**config.mk**
```make
export PLATFORM = asap7
export DESIGN_NAME = panel_driver_init
export DESIGN_NICKNAME = d
export VERILOG_FILES = /design/src/rtl/panel_driver_init.sv
export SDC_FILE = /design/constraint.sdc
export NUM_CORES = 1
export LEC_CHECK = 0
export ABC_AREA = 1
export BUFFER_PORTS_ARGS = -buffer_cell BUFx2_ASAP7_75t_R
export CAP_MARGIN = 20
export CORE_MARGIN = 1.5
export CORE_UTILIZATION = 25
export CORNER = WC
export DETAILED_ROUTE_END_ITERATION = 12
export HOLD_SLACK_MARGIN = 3.0
export SYNTH_ARGS = -nofsm -noshare
export SYNTH_HDL_FRONTEND = slang
export SYNTH_SLANG_ARGS = --single-unit
```
**constraint.sdc**
```tcl
# times in ps, capacitances in fF
create_clock -name clk_in -period 330 [get_ports clk_in]
set_input_delay 33 -clock clk_in [delete_from_list [all_inputs] [get_ports clk_in]]
set_output_delay 33 -clock clk_in [all_outputs]
set_load 1 [all_outputs]
```
**src/rtl/panel_driver_init.sv**
```systemverilog
// HUB75 driver-chip init: shifts two config words into every driver on the chain,
// then hands the bus back to the scanner. Optional macro: PANEL_INIT_AUTOSTART_EN.
module panel_driver_init #(
  parameter int          PIXELS_PER_ROW  = 64,
  parameter int          NUM_PANES       = 1,
  parameter logic [15:0] REG1_VALUE      = 16'h7FFF,
  parameter logic [15:0] REG2_VALUE      = 16'h0040,
  parameter int          REG1_LATCH_CLKS = 12,
  parameter int          REG2_LATCH_CLKS = 13,
  parameter int          GAP_CYCLES      = 4
) (
  input  logic                   clk_in,
  input  logic                   reset,
  input  logic                   start,
  output logic                   busy,
  output logic                   done,
  output logic                   mask_en,
  output logic                   output_enable_out,
  output logic                   pixel_clk_out,
  output logic                   latch_out,
  output logic [3*NUM_PANES-1:0] rgb1_out,
  output logic [3*NUM_PANES-1:0] rgb2_out
);

  localparam int PW = $clog2(PIXELS_PER_ROW);
  localparam int GW = $clog2(GAP_CYCLES + 1);
  localparam logic [PW-1:0] PIX_LAST = PW'(PIXELS_PER_ROW - 1);
  localparam logic [GW-1:0] GAP_LAST = GW'(GAP_CYCLES - 1);

  typedef enum logic [2:0] {IDLE, SHIFT1, GAP, SHIFT2, DONE} state_t;

  state_t        state, state_n;
  logic [PW-1:0] pix, pix_n;
  logic [GW-1:0] gcnt, gcnt_n;
  logic          phase, phase_n;
  logic          done_n, go;
  logic          sh_n, pclk_n, latch_n, dbit_n, dbit;
  logic [15:0]   reg_n;
  int            lat_clks_n;

`ifdef PANEL_INIT_AUTOSTART_EN
  // Pending for exactly the first cycle after reset releases.
  logic auto_pend;
  always_ff @(posedge clk_in) begin
    if (reset) auto_pend <= 1'b1;
    else       auto_pend <= 1'b0;
  end
  assign go = start | auto_pend;
`else
  assign go = start;
`endif

  always_comb begin
    state_n = state;
    pix_n   = pix;
    phase_n = phase;
    gcnt_n  = gcnt;
    done_n  = done;
    unique case (state)
      IDLE: if (go) begin
        state_n = SHIFT1;
        pix_n   = '0;
        phase_n = 1'b0;
        done_n  = 1'b0;
      end
      SHIFT1, SHIFT2: begin
        phase_n = ~phase;
        if (phase) begin
          if (pix == PIX_LAST) begin
            pix_n   = '0;
            phase_n = 1'b0;
            gcnt_n  = '0;
            state_n = (state == SHIFT1) ? GAP : DONE;
          end else begin
            pix_n = pix + 1'b1;
          end
        end
      end
      GAP: begin
        if (gcnt == GAP_LAST) begin
          state_n = SHIFT2;
          pix_n   = '0;
          phase_n = 1'b0;
        end else begin
          gcnt_n = gcnt + 1'b1;
        end
      end
      DONE: begin
        state_n = IDLE;
        done_n  = 1'b1;
      end
      default: state_n = IDLE;
    endcase
  end

  // Outputs are decoded from the next state and registered, so the pins are
  // glitch-free yet line up cycle-for-cycle with the state they describe.
  always_comb begin
    sh_n       = (state_n == SHIFT1) || (state_n == SHIFT2);
    reg_n      = (state_n == SHIFT2) ? REG2_VALUE : REG1_VALUE;
    lat_clks_n = (state_n == SHIFT2) ? REG2_LATCH_CLKS : REG1_LATCH_CLKS;
    pclk_n     = sh_n & phase_n;
    dbit_n     = sh_n & reg_n[~pix_n[3:0]];
    latch_n    = sh_n & (int'(pix_n) >= PIXELS_PER_ROW - lat_clks_n);
  end

  always_ff @(posedge clk_in) begin
    if (reset) begin
      state         <= IDLE;
      pix           <= '0;
      phase         <= 1'b0;
      gcnt          <= '0;
      done          <= 1'b0;
      busy          <= 1'b0;
      pixel_clk_out <= 1'b0;
      latch_out     <= 1'b0;
      dbit          <= 1'b0;
    end else begin
      state         <= state_n;
      pix           <= pix_n;
      phase         <= phase_n;
      gcnt          <= gcnt_n;
      done          <= done_n;
      busy          <= (state_n != IDLE);
      pixel_clk_out <= pclk_n;
      latch_out     <= latch_n;
      dbit          <= dbit_n;
    end
  end

  assign mask_en = busy;
  // Only observed while mask_en steers the bus here, so it stays blanked.
  assign output_enable_out = 1'b1;

  for (genvar i = 0; i < NUM_PANES; i++) begin : g_pane
    assign rgb1_out[3*i +: 3] = {3{dbit}};
    assign rgb2_out[3*i +: 3] = {3{dbit}};
  end

endmodule

```
==> results of run 1 <==
## routing by layer
layer,part of all wire,up-vias,routed length [um],global-route usage
M1,-,535,-,-
M2,0.43,630,131,0.07056
M3,0.48,34,146,0.05813
M4,0.053,9,16,0.01306
M5,0.026,0,8,0.008435
M6,0,0,0,0
M7,0,-,0,0
## cell type report
cell class              instances  area, um^2  area share
clock buffers                   3      0.2187    0.009622
inverters                      21      0.9769     0.04298
multi-input cells              85       9.244      0.4067
flip-flops and latches         18       5.249      0.2309
well taps                      58       1.691     0.07441
tie cells                       1     0.04374    0.001924
repair buffers                 66       5.307      0.2335
## state kept, by name, summed over array words and instances (netlist names)
register and count:
dbit 1, busy 1, pixel_clk_out 1, gcnt 3
phase 1, pix 6, state 3, done 1
latch_out 1
## synth_stat cells
library cell | count | area (um^2)
AND2x2 | 6 | 0.5249
AND2x4 | 1 | 0.1458
AND3x1 | 4 | 0.3499
AND4x1 | 1 | 0.1021
AO21x1 | 3 | 0.2624
AOI211x1 | 1 | 0.1750
AOI21x1 | 8 | 0.9331
BUFx2 | 9 | 0.6561
BUFx6f | 3 | 0.4374
DFFHQNx1 | 18 | 5.249
INVx1 | 19 | 0.8311
INVx2 | 2 | 0.1166
NAND2x1 | 15 | 1.312
NAND2x2 | 3 | 0.4374
NAND3x1 | 4 | 0.6415
NOR2x1 | 16 | 1.400
NOR2x2 | 2 | 0.2916
NOR3x1 | 4 | 0.6415
OA211x2 | 1 | 0.1166
OA21x2 | 4 | 0.4082
OAI21x1 | 9 | 1.050
OR3x1 | 3 | 0.2624
TIEHIx1 | 1 | 0.04374
## timing repair
action / in CTS / in global routing
pin swaps: 10 / 2
setup endpoints to repair: 11 / 12
endpoints found under the hold margin: 0 / 0
setup buffers: 10 / 5
gates resized for setup: 12 / 7
## critical path, stage by stage, from the launching register on
cell	delay, ps
DFFHQNx1	104
BUFx3	42
NAND2x2	20
AOI21x1	38
INVx2	23
NAND2x1	24
AOI21x1	22
NAND2x1	26
AOI21x1	24
NOR2x2	17
## through the flow
stage,utilization,hold WS (ps),total power [mW],std cells,worst slack (ps)
floorplan,-,58.99,0.06717,137,-29.63
global placement,0.3344,98.11,0.07235,234,-39.53
detailed placement,0.3344,99.09,0.07231,234,-39.13
CTS,0.3525,23.43,0.09594,247,-31.57
global route,0.3608,22.49,0.1002,252,-47.59
finish,0.3608,23.20,0.09688,252,-31.09
## cells by family after synthesis
| group | after synthesis | synth area share |
|---|---|---|
| and+or+nand+nor | 59 | 0.3728 |
| buffers and inverters | 33 | 0.1246 |
| AOI/OAI and AO/OA | 26 | 0.1797 |
| DFF | 18 | 0.3203 |
| other | 1 | 0.002669 |
## worst paths after layout
check,start,to,cells after the start,slack (ps)
setup reg to reg,state[2],dbit,9,-31
hold / removal,reset,gcnt[1],3,23
hold reg to reg,done,done,2,98
setup / recovery,state[2],dbit,9,-31
## report_power, final
group | internal (mW) | total [mW] | leakage, nW | switching [mW]
sequential | 0.0516 | 0.0522 | 46.3 | 0.000543
clock | 0.00737 | 0.0228 | 2.83 | 0.0154
combinational | 0.0110 | 0.0219 | 255 | 0.0107
total | 0.0700 | 0.0969 | 304 | 0.0266
==> impl_metrics.json, run 1 <==
{
  "status": "finished with violations",
  "violations": "negative setup slack",
  "num_rows": 29,
  "synth_area_per_cell_um2": 0.1196,
  "slew_violations": 0,
  "syn_area_um2": 16.39,
  "die_h_um": 11.10,
  "drtPass1Iterations": 3,
  "cts_made_buffers": 3,
  "port-buffer-count": 13,
  "fin_crit_sh": 1.094,
  "drtIter0Drc": 20,
  "start_util": 0.2601,
  "coreArea_um2": 63.00,
  "rsz0062_at_grt": "true",
  "p_leak_nw": 304.1,
  "cts.sinks": 18,
  "skew_ps": 5.201,
  "worst_pin_slew_ps": 115.0,
  "final_layout_size_suffix_gt1_frac": 0.4794,
  "final_common_cell": "BUFx2",
  "period_needed_ps": 361.1,
  "worstPathMaxFanout": 4,
  "ys_seq_area_frac": 0.3203,
  "fill_cells": 318,
  "yosys_register_bits": 18,
  "syn_nets": 140,
  "grt_pass1_vias": 1139,
  "final_cell_mix": "BUFx2, BUFx3, INVx1, DFFHQNx1",
  "clk_latency_ps": 67,
  "worstPathArrival_ps": 409,
  "gp_congestion": 0.5065,
  "required_ps": 378,
  "cts_root_buffer": "BUFx2",
  "cts_buffer_depth": 2,
  "postRouteAntennaNets": 0,
  "die_area_um2": 123.1,
  "drv_cap": 0,
  "dp_hpwl_um": 237.6,
  "slew_headroom": 0.6406,
  "min_path_type": "in -> reg",
  "grt_remaining_overflow": 0,
  "finalSetupTns_ps": -158.7,
  "synth_cell_type_count": 23,
  "cts_tree": "built",
  "wl_um": 303,
  "remaining_drc_errors": 0,
  "cts_hold_buffers": 0,
  "fmax_mhz": 2769,
  "end_kind": "flip-flop",
  "clkTransAtPathRegs_ps": 47,
  "vias": 1208,
  "grt_usage": 0.03091,
  "vias_per_cell": 4.794,
  "stdcell_area_um2": 22.73,
  "placed_area_um2": 21.07,
  "worstSetupPathType": "reg -> reg",
  "postSynthCellCount": 137,
  "n_antenna_cell": 0,
  "htreeDepth": 1,
  "grt_pass1_wl_um": 484,
  "grt_start_max_net_pins": 10,
  "setup_viol": 9,
  "startpoint_type": "flip-flop",
  "routedWlPerCell_um": 1.202,
  "hold_viol": 0,
  "syn2layout_area_growth_pct": 38.70,
  "p_per_area_nw_per_um2": 4262,
  "die-width_um": 11.10,
  "vdd_drop_max_uv": 1181,
  "ios": 15,
  "synth_warnings": 1,
  "final_nets": 199,
  "timing.final.ws_setup_ps": -31.09
}
(Power assumes the default switching activity.)
==> run 2, diff against run 1 <==
Settings changed: CELL_PAD_IN_SITES_DETAIL_PLACEMENT set to 1, CELL_PAD_IN_SITES_GLOBAL_PLACEMENT set to 2, PLACE_DENSITY_LB_ADDON set to 0.1.
==> run 2 against run 1 <==
Net effect: largest power group unchanged; worst hold slack better by 0.65 ps; via count is 3.0% lower; clock-buffer cell count is the same; the flow still finishes with violations (negative setup slack); maximum frequency decreased by 2.8%; combinational power decreased by 12%; largest cell class unchanged; sequential power up 0.8%; final cell count is 2.8% lower; routed wire length up 15%.
==> impl_metrics.json, run 2 (synthesis gave the netlist of run 1 again) <==
{
  "die_h_um": 11.10,
  "slew_headroom": 0.6170,
  "timing.final.ws_setup_ps": -41.31,
  "cts_hold_buffers": 0,
  "final_common_cell": "BUFx2",
  "violations": "negative setup slack",
  "period_needed_ps": 371.3,
  "slowest_stage": "DFFHQNx1",
  "wl_um": 347,
  "postRouteAntennaNets": 0,
  "p_per_area_nw_per_um2": 4292,
  "grt_start_max_net_pins": 10,
  "clk_latency_ps": 68,
  "stdcell_count": 245,
  "die_area_um2": 123.1,
  "crit_buf_inv": 2,
  "max_stage_delay_ps": 120,
  "fmax_mhz": 2693,
  "routedWlPerCell_um": 1.416,
  "fill_cells": 399,
  "grt_usage": 0.03728,
  "cpMostUsedCell": "OAI21x1",
  "min_from": "reset",
  "n_antenna_cell": 0,
  "status": "finished with violations",
  "drtPass1Iterations": 2,
  "dpl.cell_count": 237,
  "htreeDepth": 1,
  "vias": 1172,
  "vdd_drop_max_uv": 1028,
  "final_layout_size_suffix_gt1_frac": 0.4706,
  "startpoint_type": "flip-flop",
  "grt_remaining_overflow": 0,
  "drv_cap": 0,
  "hold_path_depth": 3,
  "dp_hpwl_um": 295.5,
  "die-width_um": 11.10,
  "drtIter0Drc": 18,
  "r2r-end": "dbit",
  "rsz0062_at_grt": "true",
  "min_path_type": "in -> reg",
  "cts_buffer_depth": 2,
  "timing.rr.start": "state[0]",
  "worst_pin_slew_ps": 122.6,
  "p_leak_nw": 294.5,
  "worstPathArrival_ps": 424,
  "end_kind": "flip-flop",
  "worstPathMaxFanout": 5,
  "remaining_drc_errors": 0,
  "grt_pass1_wl_um": 579,
  "fin_crit_sh": 1.125,
  "worstSetupPathType": "reg -> reg",
  "critPathTopFamily": "flip-flops",
  "max_flop_register": "pix",
  "cts_made_buffers": 3,
  "largest_reg_flops": 6,
  "start_util": 0.2601,
  "port-buffer-count": 13,
  "gp_congestion": 0.4895,
  "skew_ps": 6.514,
  "crit_chain": "INVx2 -> NAND2x2 -> AOI21x1 -> BUFx3 -> OAI21x1 -> NAND2x1 -> NOR2x1 -> OAI21x1 -> NOR2x2",
  "cts_tree": "built",
  "setup_viol": 13,
  "fin_util": 0.3527,
  "grt_pass1_vias": 1259,
  "cts_root_buffer": "BUFx2",
  "vias_per_cell": 4.784,
  "syn2layout_area_growth_pct": 35.59,
  "hold_path_end": "pix[1]",
  "required_ps": 383,
  "coreArea_um2": 63.00,
  "slew_violations": 0,
  "largest_registers": "pix (6), gcnt (3), state (3)",
  "rr_worst_depth": 9,
  "hold_viol": 0,
  "ff2ff_setup_slack_ps": -41,
  "ios": 15,
  "final_nets": 192,
  "num_rows": 29,
  "clkTransAtPathRegs_ps": 51,
  "cts.sinks": 18,
  "final_cell_mix": "BUFx2, INVx1, DFFHQNx1"
}
## run 2: how the worst max path moves through the flow
stage | from | cells after the start | to | slack [ps]
after detailed placement | state[0] | 8 | dbit | -51
final | state[0] | 9 | dbit | -41
after CTS | state[0] | 9 | dbit | -44
after global routing | state[0] | 10 | dbit | -60
after floorplan | phase | 7 | gcnt[0] | -30
after global placement | state[2] | 8 | dbit | -51
## run 2: per-stage QoR
step	worst slack [ps]	hold WS [ps]	TNS, ps	power (mW)	area, um^2
2_1_floorplan	-29.63	58.99	-110.0	0.06717	16.56
3_3_place_gp	-50.62	96.82	-361.0	0.07262	21.21
3_5_place_dp	-51.25	98.45	-365.8	0.07263	21.21
4_1_cts	-44.24	22.33	-365.3	0.09607	22.03
5_1_grt	-60.12	23.38	-508.5	0.09916	22.22
6_report	-41.31	23.85	-298.0	0.09538	22.22
## run 2: report_power, final
group | switching [mW] | internal (mW) | total, mW
clock network | 0.0162 | 0.00738 | 0.0236
logic | 0.0101 | 0.00896 | 0.0193
registers | 0.000898 | 0.0516 | 0.0526
## run 2: cell type report
class,instances,area (um^2),area share
Tap cell,58,1.691,0.07612
Timing Repair Buffer,59,4.549,0.2047
Tie cell,1,0.04374,0.001969
Clock buffer,3,0.2187,0.009843
Sequential cell,18,5.249,0.2362
Multi-Input combinational cell,85,9.492,0.4272
Inverter,21,0.9769,0.04396
## run 2: timing repair
| action | 4_1_cts | 5_1_grt |
|---|---|---|
| setup buffers | 6 | 0 |
| setup endpoints to repair | 12 | 13 |
| pin swaps | 7 | 4 |
| gates resized for setup | 7 | 9 |
## run 2: worst reg2reg max path: stages, from the launching register on
cell,delay [ps]
DFFHQNx1,120
INVx2,31
NAND2x2,32
AOI21x1,33
BUFx3,39
OAI21x1,26
NAND2x1,20
NOR2x1,19
OAI21x1,22
NOR2x2,15
## run 2: layer usage
metal / track usage / wire (um)
M2: 0.07708 / 151
M3: 0.07959 / 176
M4: 0.009798 / 9
M5: 0.01282 / 9
M6: 0 / 0
M7: 0 / 0
==> run 3, diff against run 2 <==
Settings changed: ABC_AREA 1 to 0.
==> run 3 against run 2 <==
Net effect: the flow still finishes with violations (negative setup slack); final cell count is 3.3% lower; non-clock buffer count is 7 higher; worst setup slack got worse by 37 ps; critical endpoint is now latch_out; cell area fell by 2.6%; sequential cell count is the same.
==> impl_metrics.json, run 3 <==
{
  "status": "finished with violations",
  "violations": "negative setup slack",
  "cts_made_buffers": 3,
  "drtPass1Iterations": 4,
  "largest_reg_flops": 6,
  "top_usage_layer": "M2",
  "port-buffer-count": 13,
  "cts_buffer_depth": 2,
  "synth.area.top_cells": "DFFHQNx1, BUFx2, AND2x2, NOR2x1, INVx1",
  "ff2ff_setup_slack_ps": -78,
  "final_nets": 186,
  "min_from": "reset",
  "worstPathMaxFanout": 3,
  "die_h_um": 10.84,
  "timing.final.ws_setup_ps": -77.98,
  "fin_crit_sh": 1.236,
  "global_route.usage.m2": 0.08827,
  "dp_hpwl_um": 283.3,
  "slowest_stage": "DFFHQNx1",
  "drv_cap": 0,
  "fmax_mhz": 2451,
  "synth_simple_gate_area_share": 0.3029,
  "final_cell_mix": "BUFx2, DFFHQNx1, INVx1",
  "largest_registers": "pix (6), gcnt (3), state (3)",
  "skew_ps": 5.187,
  "htreeDepth": 1,
  "grt_pass1_vias": 1218,
  "gp_congestion": 0.5025,
  "cts.sinks": 18,
  "critPathTopFamily": "simple AND/OR/NAND/NOR gates",
  "routed-wl-m3_um": 173,
  "synth_area_per_cell_um2": 0.1218,
  "final_layout_size_suffix_gt1_frac": 0.5525,
  "postRouteAntennaNets": 0,
  "crit_chain": "OR5x1 -> NOR2x1 -> AND5x2 -> NOR2x2 -> BUFx2 -> OA211x2 -> NOR2x1",
  "p_per_area_nw_per_um2": 4391,
  "rsz0062_at_grt": "true",
  "crit_start": "pix[3]",
  "grt_start_max_net_pins": 10,
  "end_kind": "flip-flop",
  "r2r-end": "latch_out",
  "n_antenna_cell": 0,
  "timing.rr.start": "pix[3]",
  "cp.depth": 7,
  "ys_seq_area_frac": 0.3419,
  "worst_pin_slew_ps": 93.32,
  "clk_latency_ps": 67,
  "num_rows": 28,
  "synth_cell_type_count": 32,
  "min_path_type": "in -> reg",
  "clkTransAtPathRegs_ps": 49,
  "place_ws_ps": -79.98,
  "grt_usage": 0.03719,
  "setup_viol": 15,
  "wl_m4_um": 15,
  "die_area_um2": 117.4,
  "routedWlPerCell_um": 1.536,
  "drtIter0Drc": 26,
  "p_leak_nw": 311.8,
  "synthArstFlopShare": 0,
  "wl_um": 364,
  "postSynthCellCount": 126,
  "synth_comb_area_leader": "simple AND/OR/NAND/NOR gates",
  "grt_pass1_wl_um": 579,
  "slew_headroom": 0.7084,
  "start_util": 0.2612,
  "fill_cells": 385,
  "cts_tree": "built",
  "rr_worst_depth": 7,
  "worstSetupPathType": "reg -> reg",
  "vdd_drop_max_uv": 1116,
  "use_m4": 0.01230,
  "coreArea_um2": 58.79,
  "required_ps": 381,
  "syn_nets": 129,
  "cpMostUsedCell": "NOR2x1",
  "vias": 1257,
  "stdcell_area_um2": 21.65,
  "slew_violations": 0,
  "grt_use_m3": 0.07192,
  "wl_m2_um": 171,
  "synth_compound_area_frac": 0.2232,
  "ios": 15,
  "period_needed_ps": 408.0,
  "synth_warnings": 1,
  "ys_top_cells_by_count": "DFFHQNx1, INVx1, BUFx2",
  "max_flop_register": "pix",
  "vias_per_cell": 5.304,
  "synth.top_cell.area_share": 0.3419,
  "cts_hold_buffers": 0,
  "grt_remaining_overflow": 0,
  "die-width_um": 10.84,
  "crit_buf_inv": 1,
  "startpoint_type": "flip-flop",
  "remaining_drc_errors": 0,
  "synth_fa_ha_area_frac": 0,
  "synthXorXnorAreaFrac": 0.01045,
  "max_stage_delay_ps": 90,
  "syn_area_um2": 15.35,
  "yosys_register_bits": 18,
  "final_common_cell": "BUFx2",
  "endpoint": "latch_out",
  "synth.most_common_cell": "DFFHQNx1",
  "synth-main-ff-cell": "DFFHQNx1",
  "syn2layout_area_growth_pct": 41.02,
  "cts_root_buffer": "BUFx2",
  "hold_viol": 0,
  "worstPathArrival_ps": 459,
  "yosys.area.top_type": "DFFHQNx1",
  "placed_area_um2": 20.30
}
[run 3: changes by cell type in the layout (fill, tap and decap cells not counted), moves of 4 or more]
cell     change
AOI21x1      -5
NAND2x1     -10
BUFx2        +8
OAI21x1      -5
INVx1        -4
NOR2x1       -4
BUFx3        -4
NOR3x1       -4
[run 3: final cells by class]
cell class | instances | area, um^2 | area share
Clock buffer | 3 | 0.2187 | 0.01010
Inverter | 16 | 0.7582 | 0.03502
Multi-Input combinational cell | 77 | 8.529 | 0.3939
Sequential cell | 18 | 5.249 | 0.2424
Tap cell | 56 | 1.633 | 0.07542
Tie cell | 1 | 0.04374 | 0.002020
Timing Repair Buffer | 66 | 5.220 | 0.2411
[run 3: worst min-delay path by stage]
stage	cells after the start	endpoint	slack, ps
after floorplan	2	pix[3]	65
after global placement	2	pix[2]	89
after detailed placement	2	pix[4]	88
after CTS	2	pix[2]	5
after global routing	2	pix[4]	4
final	2	pix[4]	6
[run 3: cells by family (layout without fill, tap and decap cells)]
logic type | after synthesis | count (layout)
AO/OA/AOI/OAI | 29 | 29
buffers and inverters | 30 | 85
other | 1 | 1
AND/OR/NAND/NOR | 47 | 47
XOR/XNOR | 1 | 1
flip-flops | 18 | 18
[run 3: stage by stage]
| stage | TNS, ps | total power, mW | std cells | hold WS [ps] | util |
|---|---|---|---|---|---|
| final | -583.6 | 0.09508 | 237 | 5.834 | 0.3683 |
| after global routing | -726.4 | 0.09858 | 237 | 4.475 | 0.3683 |
| after CTS | -494.3 | 0.09400 | 230 | 4.900 | 0.3542 |
| after detailed placement | -443.0 | 0.07151 | 225 | 88.02 | 0.3452 |
| after global placement | -416.0 | 0.07149 | 225 | 88.82 | 0.3452 |
| after floorplan | -276.9 | 0.06566 | 126 | 65.23 | - |
[run 3: repair_timing]
| item | 4_1_cts | 5_1_grt |
|---|---|---|
| setup buffers | 3 | 8 |
| hold endpoints to repair | 0 | 0 |
| gates resized for setup | 7 | 8 |
| pin swaps | 5 | 9 |
| endpoints found under the setup margin | 15 | 15 |
[run 3: report_power, final]
group | switching (mW) | leakage (nW) | total (mW) | internal (mW)
combinational | 0.00968 | 263 | 0.0197 | 0.00974
sequential | 0.000446 | 46.3 | 0.0521 | 0.0516
clock | 0.0159 | 2.83 | 0.0233 | 0.00738
total | 0.0260 | 312 | 0.0951 | 0.0688
[run 3: metal layers]
| metal | vias to the layer above | part of all wire |
|---|---|---|
| M1 | 533 | - |
| M2 | 683 | 0.47 |
| M3 | 35 | 0.48 |
| M4 | 6 | 0.041 |
| M5 | 0 | 0.0082 |
| M6 | 0 | 0 |
| M7 | - | 0 |
